===== src/rtl/cordic_angle_prep_if.sv =====
// Request/response bundle between the angle source and the CORDIC front-end.
// The master drives the angle request and the seed acknowledge.
// The slave (the front-end) returns status and the seed vector.
interface cordic_angle_prep_if #(
  parameter int DATA_WIDTH = 20,
  parameter int PHI_WIDTH  = 22
);
  logic                  start_in;
  logic [PHI_WIDTH-2:0]  angle_in;
  logic                  out_ack;
  logic                  busy;
  logic                  rst_step;
  logic                  enable;
  logic                  data_out;
  logic [DATA_WIDTH-1:0] X_out;
  logic [DATA_WIDTH-1:0] Y_out;
  logic [PHI_WIDTH-1:0]  phi_veer_out;
  logic [1:0]            quarter_out;

  modport master (
    output start_in, angle_in, out_ack,
    input  busy, rst_step, enable, data_out, X_out, Y_out, phi_veer_out, quarter_out
  );

  modport slave (
    input  start_in, angle_in, out_ack,
    output busy, rst_step, enable, data_out, X_out, Y_out, phi_veer_out, quarter_out
  );
endinterface


===== src/rtl/cordic_angle_prep.sv =====
// CORDIC front-end: reduces an angle in degrees to a first-quadrant residual
// plus a quarter code. It then presents the X=K, Y=0 seed vector to the
// first iteration stage.
//
// state | meaning
// ------+------------------------------------------------------------
// IDLE  | waiting for start_in; outputs hold the last result
// WRAP  | one conditional subtraction of 360 deg (input < 512 deg)
// QUAD  | strip 90 deg per cycle, counting quarters, until acc < 90
// OUT   | seed vector valid, waiting for out_ack
module cordic_angle_prep #(
  parameter int DATA_WIDTH = 20,
  parameter int DATA_FRAC  = 18,
  parameter int PHI_WIDTH  = 22,
  parameter int PHI_FRAC   = 12
) (
  input  logic                 clk,
  input  logic                 rst,
  cordic_angle_prep_if.slave   bus
);

  localparam int MAG_W = PHI_WIDTH - 1;

  localparam logic [MAG_W-1:0] FULL_TURN    = MAG_W'(360 << PHI_FRAC);
  localparam logic [MAG_W-1:0] QUARTER_TURN = MAG_W'(90 << PHI_FRAC);

  // CORDIC gain compensation, rounded to nearest in the X/Y fixed-point format.
  localparam real              K_REAL = 0.6072529350 * (2.0 ** DATA_FRAC);
  localparam logic [DATA_WIDTH-1:0] K_SEED = DATA_WIDTH'($rtoi(K_REAL + 0.5));

  typedef enum logic [1:0] {
    IDLE = 2'd0,
    WRAP = 2'd1,
    QUAD = 2'd2,
    OUT  = 2'd3
  } state_t;

  state_t                state_q, state_d;
  logic [MAG_W-1:0]      acc_q, acc_d;
  logic [1:0]            q_q, q_d;
  logic                  busy_q, busy_d;
  logic                  rst_step_q, rst_step_d;
  logic                  data_q, data_d;
  logic [DATA_WIDTH-1:0] x_q, x_d;
  logic [DATA_WIDTH-1:0] y_q, y_d;
  logic [PHI_WIDTH-1:0]  phi_q, phi_d;
  logic [1:0]            quarter_q, quarter_d;

  // Next-state and next-output logic; every output is registered below.
  always_comb begin
    state_d    = state_q;
    acc_d      = acc_q;
    q_d        = q_q;
    rst_step_d = 1'b0;
    data_d     = data_q;
    x_d        = x_q;
    y_d        = y_q;
    phi_d      = phi_q;
    quarter_d  = quarter_q;

    case (state_q)
      IDLE: begin
        if (bus.start_in) begin
          acc_d      = bus.angle_in;
          q_d        = 2'd0;
          rst_step_d = 1'b1;
          state_d    = WRAP;
        end
      end
      WRAP: begin
        if (acc_q >= FULL_TURN) begin
          acc_d = acc_q - FULL_TURN;
        end
        state_d = QUAD;
      end
      QUAD: begin
        if (acc_q >= QUARTER_TURN) begin
          acc_d = acc_q - QUARTER_TURN;
          q_d   = q_q + 2'd1;
        end else begin
          phi_d     = {1'b0, acc_q};
          quarter_d = q_q;
          x_d       = K_SEED;
          y_d       = '0;
          data_d    = 1'b1;
          state_d   = OUT;
        end
      end
      OUT: begin
        // A simultaneous start is dropped: only IDLE looks at start_in.
        if (bus.out_ack) begin
          data_d  = 1'b0;
          state_d = IDLE;
        end
      end
      default: state_d = IDLE;
    endcase

    busy_d = (state_d != IDLE);
  end

  // State and output registers with synchronous active-low reset.
  always_ff @(posedge clk) begin
    if (!rst) begin
      state_q    <= IDLE;
      acc_q      <= '0;
      q_q        <= 2'd0;
      busy_q     <= 1'b0;
      rst_step_q <= 1'b0;
      data_q     <= 1'b0;
      x_q        <= '0;
      y_q        <= '0;
      phi_q      <= '0;
      quarter_q  <= 2'd0;
    end else begin
      state_q    <= state_d;
      acc_q      <= acc_d;
      q_q        <= q_d;
      busy_q     <= busy_d;
      rst_step_q <= rst_step_d;
      data_q     <= data_d;
      x_q        <= x_d;
      y_q        <= y_d;
      phi_q      <= phi_d;
      quarter_q  <= quarter_d;
    end
  end

  assign bus.busy         = busy_q;
  assign bus.rst_step     = rst_step_q;
  assign bus.data_out     = data_q;
  assign bus.enable       = data_q;
  assign bus.X_out        = x_q;
  assign bus.Y_out        = y_q;
  assign bus.phi_veer_out = phi_q;
  assign bus.quarter_out  = quarter_q;

endmodule


===== src/flat_wrapper.sv =====
// flat-port wrapper written by rule: the top's interface ports become plain ports
module cordic_angle_prep_flat 
#(
  parameter int DATA_WIDTH = 20,
  parameter int DATA_FRAC  = 18,
  parameter int PHI_WIDTH  = 22,
  parameter int PHI_FRAC   = 12
)
  (clk, rst, bus_start_in, bus_angle_in, bus_out_ack, bus_busy, bus_rst_step, bus_enable, bus_data_out, bus_X_out, bus_Y_out, bus_phi_veer_out, bus_quarter_out);
  cordic_angle_prep_if #(.DATA_WIDTH(DATA_WIDTH), .PHI_WIDTH(PHI_WIDTH)) bus_i ();
  input  logic clk;
  input  logic rst;
  input wire logic [$bits(bus_i.start_in)-1:0] bus_start_in;
  input wire logic [$bits(bus_i.angle_in)-1:0] bus_angle_in;
  input wire logic [$bits(bus_i.out_ack)-1:0] bus_out_ack;
  output wire logic [$bits(bus_i.busy)-1:0] bus_busy;
  output wire logic [$bits(bus_i.rst_step)-1:0] bus_rst_step;
  output wire logic [$bits(bus_i.enable)-1:0] bus_enable;
  output wire logic [$bits(bus_i.data_out)-1:0] bus_data_out;
  output wire logic [$bits(bus_i.X_out)-1:0] bus_X_out;
  output wire logic [$bits(bus_i.Y_out)-1:0] bus_Y_out;
  output wire logic [$bits(bus_i.phi_veer_out)-1:0] bus_phi_veer_out;
  output wire logic [$bits(bus_i.quarter_out)-1:0] bus_quarter_out;
  assign bus_i.start_in = bus_start_in;
  assign bus_i.angle_in = bus_angle_in;
  assign bus_i.out_ack = bus_out_ack;
  assign bus_busy = bus_i.busy;
  assign bus_rst_step = bus_i.rst_step;
  assign bus_enable = bus_i.enable;
  assign bus_data_out = bus_i.data_out;
  assign bus_X_out = bus_i.X_out;
  assign bus_Y_out = bus_i.Y_out;
  assign bus_phi_veer_out = bus_i.phi_veer_out;
  assign bus_quarter_out = bus_i.quarter_out;
  cordic_angle_prep #(.DATA_WIDTH(DATA_WIDTH), .DATA_FRAC(DATA_FRAC), .PHI_WIDTH(PHI_WIDTH), .PHI_FRAC(PHI_FRAC)) u_core (.clk(clk), .rst(rst), .bus(bus_i));
endmodule

===== config.mk =====
export PLATFORM = ihp-sg13g2
export DESIGN_NAME = cordic_angle_prep_flat
export DESIGN_NICKNAME = d
export VERILOG_FILES = /design/src/rtl/cordic_angle_prep_if.sv /design/src/rtl/cordic_angle_prep.sv /design/src/flat_wrapper.sv
export SDC_FILE = /design/constraint.sdc
export NUM_CORES = 1
export LEC_CHECK = 0
export ABC_CLOCK_PERIOD_IN_PS = 1450
export BUFFER_PORTS_ARGS = -buffer_cell sg13g2_buf_2
export CAP_MARGIN = 5
export CORE_AREA = 30 30 130 133
export CTS_BUF_LIST = sg13g2_buf_4
export CTS_CLUSTER_SIZE = 4
export DETAILED_ROUTE_END_ITERATION = 7
export DIE_AREA = 0 0 160 163
export PLACE_DENSITY_LB_ADDON = 0.3
export SYNTH_ARGS = -nofsm -noshare
export SYNTH_HDL_FRONTEND = slang
export SYNTH_SLANG_ARGS = --single-unit
export TNS_END_PERCENT = 1

===== constraint.sdc =====
create_clock -name clk -period 1.45 [get_ports clk]
set_input_delay 0 -clock clk [delete_from_list [all_inputs] [get_ports clk]]
set_output_delay 0 -clock clk [all_outputs]
set_load 0.01 [all_outputs]

==> out/metrics.cfg, run 1 <==
[drt]
drcViolationCount=0
vias_per_cell=5.229
dr.pass1.iters=4
final_antenna_net_count=0
wl_per_cell_um=23.85
initialDrtViolationCount=114
routed_wl_mm=11.57
vias=2536

[clock_network]
cts-htree-levels=3
cts.repair.resized=0
cts_buffers=9
cts_root_buf=buf_4
clkTransAtPathRegs_ns=0.05
tritoncts=done
clock_latency_ns=0.24
cts.sinks=52
clk_path_buf_depth=2

[worst_setup_path]
r2r_end=u_core.acc_q[13]
reg2reg_from=u_core.state_q[1]
worstSetupPathType=flop to flop
r2r_cells=6
startpoint_type=flop
path_max_fanout=8
cp-end-kind=flop
cp_data_required_time_ns=1.53
crit_arrival_ns=1.40
r2r_slack_ns=0.13

[place]
dp_hpwl_mm=9.258
gp_congestion=0.5440
dp_slack_ns=0.1605
portBuffers=61

[timing]
skew_ns=0.007361
drv_slew=0
tns_ns=0
tightest_slew_ns=0.4332
hold_viol=0
setup_viol=0
fin_crit_ns=1.318
rsz0062_at_grt=false
layout_worst_path_cycle_share_pct=90.88
maxSlewHeadroom_pct=82.72
clock.fmax_ghz=0.7589
worst_hold_slack_ns=0.01284
setup_slack_ns=0.1323
drv_fanout=0

[flow_run]
drv_cap=0

[hold_path]
hp-start=bus_out_ack
hold_path.class=primary input to flop
min_to=u_core.state_q[0]
whs_path_depth=4

[grt]
overflow=0
grt_pass1_vias=2635
grt_max_degree=9
grt_first_pass_wirelength_mm=17.76
grt_use_total_pct=6.104
antenna_found_initial=0

[synth]
syn_area_mm2=0.005200
syn_avg_cell_area_um2=14.99
synth_top_area_share_pct=48.99
synth_top_cell_by_area=dfrbpq_1
synth_warnings=1
syn_inst=347
synth-seq-area-share_pct=48.99
ys_types=34
synthTopCellsByArea=dfrbpq_1, a21oi_1, buf_1
ys_seq_elements=52

[power]
max-vdd-ir-drop_uv=4697
power_density_mw_per_mm2=499.5
p_leak_nw=258.6
p_total_w=0.003201

[final_layout]
antenna-diode-count=0
nets=508
final_util_pct=63.20
area_growth_pct=23.24
drive_gt1_share_pct=16.70

[floorplanning]
ios=93
coreArea_mm2=0.01014
die_area_mm2=0.02608
rows=27
well_tap_count=0
floorplan.initialDensity_pct=51.28
die_x_um=160
chipHeight_um=163

[run_status]
run_status=completed

==> sequential cells by signal, summed over array words and instances, names as in the netlist <==
signal,flops
u_core.bus.quarter_out,2
u_core.bus.busy,1
u_core.bus.X_out,1
u_core.bus.data_out,1
u_core.q_q,2
u_core.bus.rst_step,1
u_core.bus.phi_veer_out,21
u_core.acc_q,21
u_core.state_q,2
==> cells in the mapped netlist (all sizes together) <==
cell type   n
nor4        1
a221oi     10
nand3      18
and2        9
nor3        7
or2         7
inv        11
dfrbpq     52
a21o        6
or4         1
and3        1
o21ai      19
nand3b      1
buf        63
tielo       1
nor2b       2
nor2       10
nand4       1
nand2      47
a22oi       4
or3         1
nand2b     29
tiehi       1
a21oi      45
==> what timing repair did <==
action / CTS / global route
setup buffers: 0 / 0
hold buffers: 15 / 0
endpoints found under the hold margin: 16 / 0
==> logic make-up after synthesis <==
| logic type | count (synthesis) | share of synthesized area [%] |
|---|---|---|
| other | 2 | 0.2791 |
| AO/OA/AOI/OAI | 84 | 16.47 |
| AND/OR/NAND/NOR | 135 | 22.33 |
| buffers and inverters | 74 | 11.93 |
| flip-flops | 52 | 48.99 |
==> power breakdown <==
part	internal, W	total (W)	switching [W]
clock	0.000237	0.000545	0.000308
combinational	0.000223	0.000534	0.000311
sequential	0.00206	0.00212	0.0000609
==> final cells by class <==
| class | count | area, um^2 |
|---|---|---|
| Fill cell | 548 | 3732 |
| Sequential cell | 52 | 2547 |
| Multi-Input combinational cell | 219 | 2018 |
| Timing Repair Buffer | 107 | 1029 |
| Tie cell | 83 | 602.4 |
| Clock buffer | 9 | 130.6 |
| Inverter | 11 | 59.88 |
| Clock inverter | 4 | 21.77 |
==> through the flow <==
step           instance area (um^2)  std cells
2_1_floorplan                  5788        428
3_3_place_gp                   6011        457
3_5_place_dp                   6011        457
4_1_cts                        6408        485
5_1_grt                        6408        485
6_report                       6408        485
==> critical path, stage by stage, from the launching register on <==
cell	delay, ns
dfrbpq_1	0.21
buf_1	0.15
inv_1	0.07
nor4_1	0.06
a221oi_1	0.40
o21ai_1	0.11
a221oi_1	0.17
==> how the worst max path moves through the flow <==
stage                      start          endpoint  slack, ns  depth (start not counted)
5_1_grt        u_core.state_q[1]  u_core.acc_q[13]      0.006                          6
4_1_cts        u_core.state_q[1]  u_core.acc_q[15]       0.13                          6
3_3_place_gp    u_core.acc_q[15]  u_core.acc_q[13]       0.16                          5
2_1_floorplan   u_core.acc_q[16]     u_core.q_q[1]       0.40                          6
3_5_place_dp   u_core.state_q[1]  u_core.acc_q[15]       0.16                          6
6_report       u_core.state_q[1]  u_core.acc_q[13]       0.13                          6
==> metal layers <==
layer	up-vias	wire length, um	track usage [%]
Metal2	1115	6149	15.52
Metal5	-	0	0
Metal4	0	322	0
Metal1	1360	-	-
Metal3	61	5096	9.608
==> cells in the final DEF, fill, tap and decap left out <==
cell type and n:
a21o_1 6, a21oi_1 43, a21oi_2 2, a221oi_1 10, a22oi_1 4, and2_1 8, and2_2 1, and3_1 1
buf_1 28, buf_2 64, buf_4 9, dfrbpq_1 52, dlygate4sd3_1 15, inv_1 15, nand2_1 46, nand2_2 1
nand2b_1 28, nand2b_2 1, nand3_1 18, nand3b_1 1, nand4_1 1, nor2_1 9, nor2_2 1, nor2b_1 1
nor2b_2 1, nor3_1 7, nor4_1 1, o21ai_1 19, or2_1 6, or2_2 1, or3_1 1, or4_1 1
tiehi 52, tielo 31
Power figures use the tool's default switching activity.
==> run 2: changes to the inputs <==
- ABC_AREA: not set -> 1
- CORE_AREA: 30 30 130 133 -> 30 30 127 130
- DIE_AREA: 0 0 160 163 -> 0 0 157 160
==> run 2 against run 1 <==
Net effect:
- cell count fell by 3.7%
- combinational power rose by 28%
- first-iteration DRC count rose by 5.3%
- utilization rose by 1.5 points
- fmax rose by 2.5%
- non-clock buffer count fell by 7
- sequential power rose by 6%
- die area fell by 3.7%
- total power rose by 8.8%
- synthesized cell count fell by 5.5%
- critical path type unchanged
- largest cell class unchanged
==> out/metrics.cfg, run 2 <==
[place]
gp_congestion=0.5103
portBuffers=61
dp_hpwl_mm=8.323

[floorplanning]
floorplan.initialDensity_pct=51.24
chipHeight_um=160
well_tap_count=0
coreArea_mm2=0.009482
rows=26
die_area_mm2=0.02512
die_x_um=157
ios=93

[synth]
synth_top_cell_by_area=dfrbpq_1
muxShareOfSynthArea_pct=0
syn_inst=328
synth-seq-area-share_pct=52.43
ys_types=27
synth_compound_area_share_pct=16.09
synthTopCellsByCount=dfrbpq_1, buf_1, a21oi_1, nand2_1, o21ai_1
synth_top_flop_cell=dfrbpq_1
synth_most_common_cell=dfrbpq_1
synthSimpleGateAreaFrac_pct=15.68
synth-xor-area-share_pct=1.195
synth_warnings=1
synthTopCellsByArea=dfrbpq_1, a21oi_1, buf_1
syn_area_mm2=0.004859
synth_comb_area_leader=compound AO/OA/AOI/OAI gates
ys_seq_elements=52
syn_avg_cell_area_um2=14.81
synth_top_area_share_pct=52.43

[grt]
antenna_found_initial=0
grt_use_total_pct=5.540
grt_pass1_vias=2244
grt_first_pass_wirelength_mm=15.22
overflow=0
grt_max_degree=9

[timing]
drv_fanout=0
hold_viol=0
rsz0062_at_grt=false
skew_ns=0.004928
maxSlewHeadroom_pct=87.10
clock.fmax_ghz=0.7778
layout_worst_path_cycle_share_pct=88.67
tns_ns=0
tightest_slew_ns=0.3234
drv_slew=0
setup_viol=0
worst_hold_slack_ns=0.02859
fin_crit_ns=1.286

[worst_setup_path]
cp_slowest_stage_delay_ns=0.25
r2r_end=u_core.bus.phi_veer_out[0]
crit_arrival_ns=1.40
crit_slowest_cell=dfrbpq_1
cp_num_cells=11
crit_top_cell=nand2_2
startpoint_type=flop
path_buf_inv=4
path_delay_family=simple AND/OR/NAND/NOR gates
cp-startpoint=u_core.acc_q[13]
crit_end=u_core.bus.phi_veer_out[0]
worstSetupPathType=flop to flop
cp_data_required_time_ns=1.56
r2r_cells=11
r2r_slack_ns=0.16
cp-end-kind=flop
reg2reg_from=u_core.acc_q[13]
path_max_fanout=8
worstPathCellList=inv_8 > nand2_2 > nand2_2 > nand2_2 > nand2_2 > nand3_1 > inv_4 > buf_1 > buf_8 > o21ai_1 > a21oi_1

[final_layout]
antenna-diode-count=0
nets=490
fill_cells=516
final_common_cell=buf_2
drive_gt1_share_pct=18.42
final_cell_mix=buf_2, dfrbpq_1, tiehi
area_growth_pct=26.25

[drt]
wl_per_cell_um=22.07
metal3_length_mm=4.413
drcViolationCount=0
initialDrtViolationCount=120
routed_wl_mm=10.31
vias=2217
routed-wl-metal4_um=74
final_antenna_net_count=0
wl_metal2_mm=5.819
vias_per_cell=4.747
dr.pass1.iters=4

[power]
power_density_mw_per_mm2=567.5
p_leak_nw=236.5
max-vdd-ir-drop_uv=5518

[flow_run]
drv_cap=0

[clock_network]
clock_latency_ns=0.24
tritoncts=done
cts_hold_buf=15
clk_path_buf_depth=2
cts_root_buf=buf_4
cts-htree-levels=3
clkTransAtPathRegs_ns=0.05
cts.repair.resized=0
cts_setup_buffers=0
cts_buffers=9
cts.sinks=52

[run_status]
run_status=completed

[hold_path]
whs_path_depth=3
hold_path.class=primary input to flop

==> run 2: worst register-to-register path, stage by stage (launching register included) <==
cell      delay (ns)
dfrbpq_1        0.25
inv_8           0.04
nand2_2         0.06
nand2_2         0.05
nand2_2         0.06
nand2_2         0.06
nand3_1         0.19
inv_4           0.09
buf_1           0.14
buf_8           0.11
o21ai_1         0.06
a21oi_1         0.07
==> run 2: cell families (layout without fill, tap and decap cells) <==
group	count (synthesis)	in the layout
AND/OR/NAND/NOR	92	92
other	2	83
buffers and inverters	93	151
AO/OA/AOI/OAI	85	85
XOR/XNOR	4	4
flip-flops	52	52
==> run 2: worst min-delay path by stage <==
stage | to | slack, ns | from
global placement | u_core.bus.data_out | 0.14 | bus_out_ack
detailed placement | u_core.bus.data_out | 0.14 | bus_out_ack
CTS | u_core.bus.rst_step | 0.03 | bus_start_in
floorplan | u_core.bus.data_out | 0.07 | bus_out_ack
global route | u_core.bus.rst_step | 0.02 | bus_start_in
finish | u_core.bus.rst_step | 0.03 | bus_start_in
==> run 2: power by group <==
group	switching, W	total [W]	internal, W
registers	0.0000706	0.00224	0.00217
logic	0.000407	0.000686	0.000280
clock network	0.000314	0.000551	0.000237
==> run 2: area by class of cell <==
type,count,area [um^2],share of cell area [%]
Sequential cell,52,2547,41.53
Multi-Input combinational cell,181,1602,26.12
Timing Repair Buffer,100,988.8,16.12
Tie cell,83,602.4,9.820
Inverter,38,241.3,3.934
Clock buffer,9,130.6,2.130
Clock inverter,4,21.77,0.3549
==> run 2: routing by layer <==
metal / track usage (%) / part of all wire (%)
Metal5: 0 / 0
Metal4: 0 / 0.72
Metal3: 8.517 / 43
Metal2: 14.19 / 56
==> run 2: metrics by stage <==
stage / total power [W] / setup WS [ns] / util, % / instances / instance area (um^2)
after global placement: 0.002919 / 0.2059 / 60.51 / 439 / 5737
after global routing: 0.003642 / 0.01680 / 64.70 / 467 / 6134
final: 0.003482 / 0.1643 / 64.70 / 467 / 6134
after floorplan: 0.002742 / 0.3553 / - / 409 / 5447
after detailed placement: 0.002930 / 0.1690 / 60.51 / 439 / 5737
after CTS: 0.003503 / 0.1448 / 64.70 / 467 / 6134
==> run 3: changes to the inputs <==
==> constraint.sdc (replaced) <==
create_clock -name clk -period 1.45 [get_ports clk]
set_input_delay 0.2175 -clock clk [delete_from_list [all_inputs] [get_ports clk]]
set_output_delay 0.2175 -clock clk [all_outputs]
set_load 0.01 [all_outputs]
==> run 3 against run 2 <==
Net effect:
- fmax up 0.33%
- critical endpoint is now u_core.acc_q[19]
- highest routed layer unchanged
- final area is 3.2% lower
- sequential power barely moved
- count of clock-buffer cells in the layout did not move
- via count down 1.4%
- utilization fell by 2.0 points
- largest cell class unchanged
- die area unchanged
- first-iteration DRC count is 38% lower
- register-to-register slack hardly changed
- largest power group unchanged
- cell count fell by 3.2%
- sequential share of layout area up 1.4 points
==> out/metrics.cfg, run 3 (synthesis results as in run 2) <==
[drt]
final_antenna_net_count=0
routed_wl_mm=10.08
metal3_length_mm=4.290
routed-wl-metal4_um=338
initialDrtViolationCount=74
dr.pass1.iters=4
vias_per_cell=4.836
wl_metal2_mm=5.449
wl_per_cell_um=22.29
vias=2186
highest_layer=Metal4
drcViolationCount=0

[clock_network]
cts.repair.resized=0
cts_buffers=9
clk_path_buf_depth=2
clkTransAtPathRegs_ns=0.05
clock_latency_ns=0.23
cts-htree-levels=3
cts_hold_buf=0
cts_root_buf=buf_4
tritoncts=done
cts_setup_buffers=0
cts.sinks=52

[floorplanning]
coreArea_mm2=0.009482
chipHeight_um=160
floorplan.initialDensity_pct=51.24
die_x_um=157
rows=26
die_area_mm2=0.02512
ios=93
well_tap_count=0

[flow_run]
drv_cap=0

[place]
dpl.cell_count=439
gp_congestion=0.5106
dp_slack_ns=0.1740
dp_hpwl_mm=8.495
portBuffers=61

[grt]
grt_pass1_vias=2230
antenna_found_initial=0
grt_use_total_pct=5.406
grt_first_pass_wirelength_mm=14.85
grt_max_degree=9
overflow=0

[timing]
setup_slack_ns=0.1685
fin_crit_ns=1.282
hold_viol=0
drv_slew=0
tns_ns=0
skew_ns=0.003435
maxSlewHeadroom_pct=86.72
drv_fanout=0
layout_worst_path_cycle_share_pct=88.38
setup_viol=0
rsz0062_at_grt=false
tightest_slew_ns=0.3330
clock.fmax_ghz=0.7803

[worst_setup_path]
path_max_fanout=7
crit_top_cell=nand2_2
worstSetupPathType=flop to flop
cp_slowest_stage_delay_ns=0.31
worstPathCellList=inv_8 > nand2_2 > nand2_2 > nand2_2 > nand2_2 > nand3_1 > nand3_1 > nand2_1 > nand2_1 > nor2_1
cp_data_required_time_ns=1.57
crit_slowest_cell=nand3_1
startpoint_type=flop
cp-end-kind=flop
crit_arrival_ns=1.40

[power]
p_seq_share_pct=64.7
power_density_mw_per_mm2=583.7
max-vdd-ir-drop_uv=4864
p_clk_share_pct=15.6
switching_share_pct=22.58
p_sw_w=0.0007829
intPower_w=0.002684
p_leak_nw=242.8
p_comb_share_pct=19.6

[final_layout]
final_cells=452
final_cell_mix=buf_2, dfrbpq_1, tiehi
area_growth_pct=22.26
fill_cells=540
antenna-diode-count=0
multi_input_area_mm2=0.001602
nets=475
final_common_cell=buf_2
drive_gt1_share_pct=19.91
seqCellArea_mm2=0.002547

[hold_path]
hold_path.class=primary input to flop

[run_status]
run_status=completed

==> run 3: cell count changes in the layout (fill, tap and decap cells not counted) <==
cell           change
buf_8              +3
dlygate4sd3_1     -15
buf_1              -4
buf_2              +1
==> run 3: critical path, delay by kind of cell, from the launching register on <==
kind,cells,cell delay (ns)
buffers and inverters,1,0.05
AND/OR/NAND/NOR,9,0.87
flip-flops,1,0.26
==> run 3: per-layer routing <==
metal	up-vias	track usage, %
Metal1	1221	-
Metal2	919	13.18
Metal3	46	8.545
Metal4	0	0.3724
Metal5	-	0
==> run 3: layout make-up <==
| type | instances | share of cell area (%) |
|---|---|---|
| clock buffers | 9 | 2.199 |
| clock inverters | 4 | 0.3665 |
| inverters | 38 | 4.062 |
| multi-input cells | 181 | 26.97 |
| flip-flops and latches | 52 | 42.88 |
| tie cells | 83 | 10.14 |
| repair buffers | 85 | 13.38 |
==> run 3: power by group through the flow <==
stage / clock network, W / registers [W] / logic (W)
2_1_floorplan: 0 / 0.00228 / 0.000465
3_3_place_gp: 0 / 0.00227 / 0.000669
3_5_place_dp: 0 / 0.00227 / 0.000680
4_1_cts: 0.000565 / 0.00225 / 0.000683
5_1_grt: 0.000605 / 0.00226 / 0.000769
6_report: 0.000542 / 0.00224 / 0.000680
==> run 3: through the flow <==
step	total power, W	utilization [%]	hold slack, ns	instance area (um^2)
after floorplan	0.002742	-	0.2659	5447
after global placement	0.002936	61.04	0.2719	5788
after detailed placement	0.002953	61.04	0.2818	5788
after CTS	0.003495	62.65	0.1107	5940
after global routing	0.003631	62.65	0.1070	5940
final	0.003467	62.65	0.1154	5940
==> run 3: worst paths after layout <==
| check | startpoint | endpoint | slack, ns | cells past startpoint |
|---|---|---|---|---|
| setup / recovery | u_core.acc_q[13] | u_core.acc_q[19] | 0.17 | 10 |
| hold / removal | bus_out_ack | u_core.bus.data_out | 0.12 | 2 |
| setup reg to reg | u_core.acc_q[13] | u_core.acc_q[19] | 0.17 | 10 |
| hold reg to reg | u_core.bus.phi_veer_out[20] | u_core.bus.phi_veer_out[20] | 0.29 | 1 |
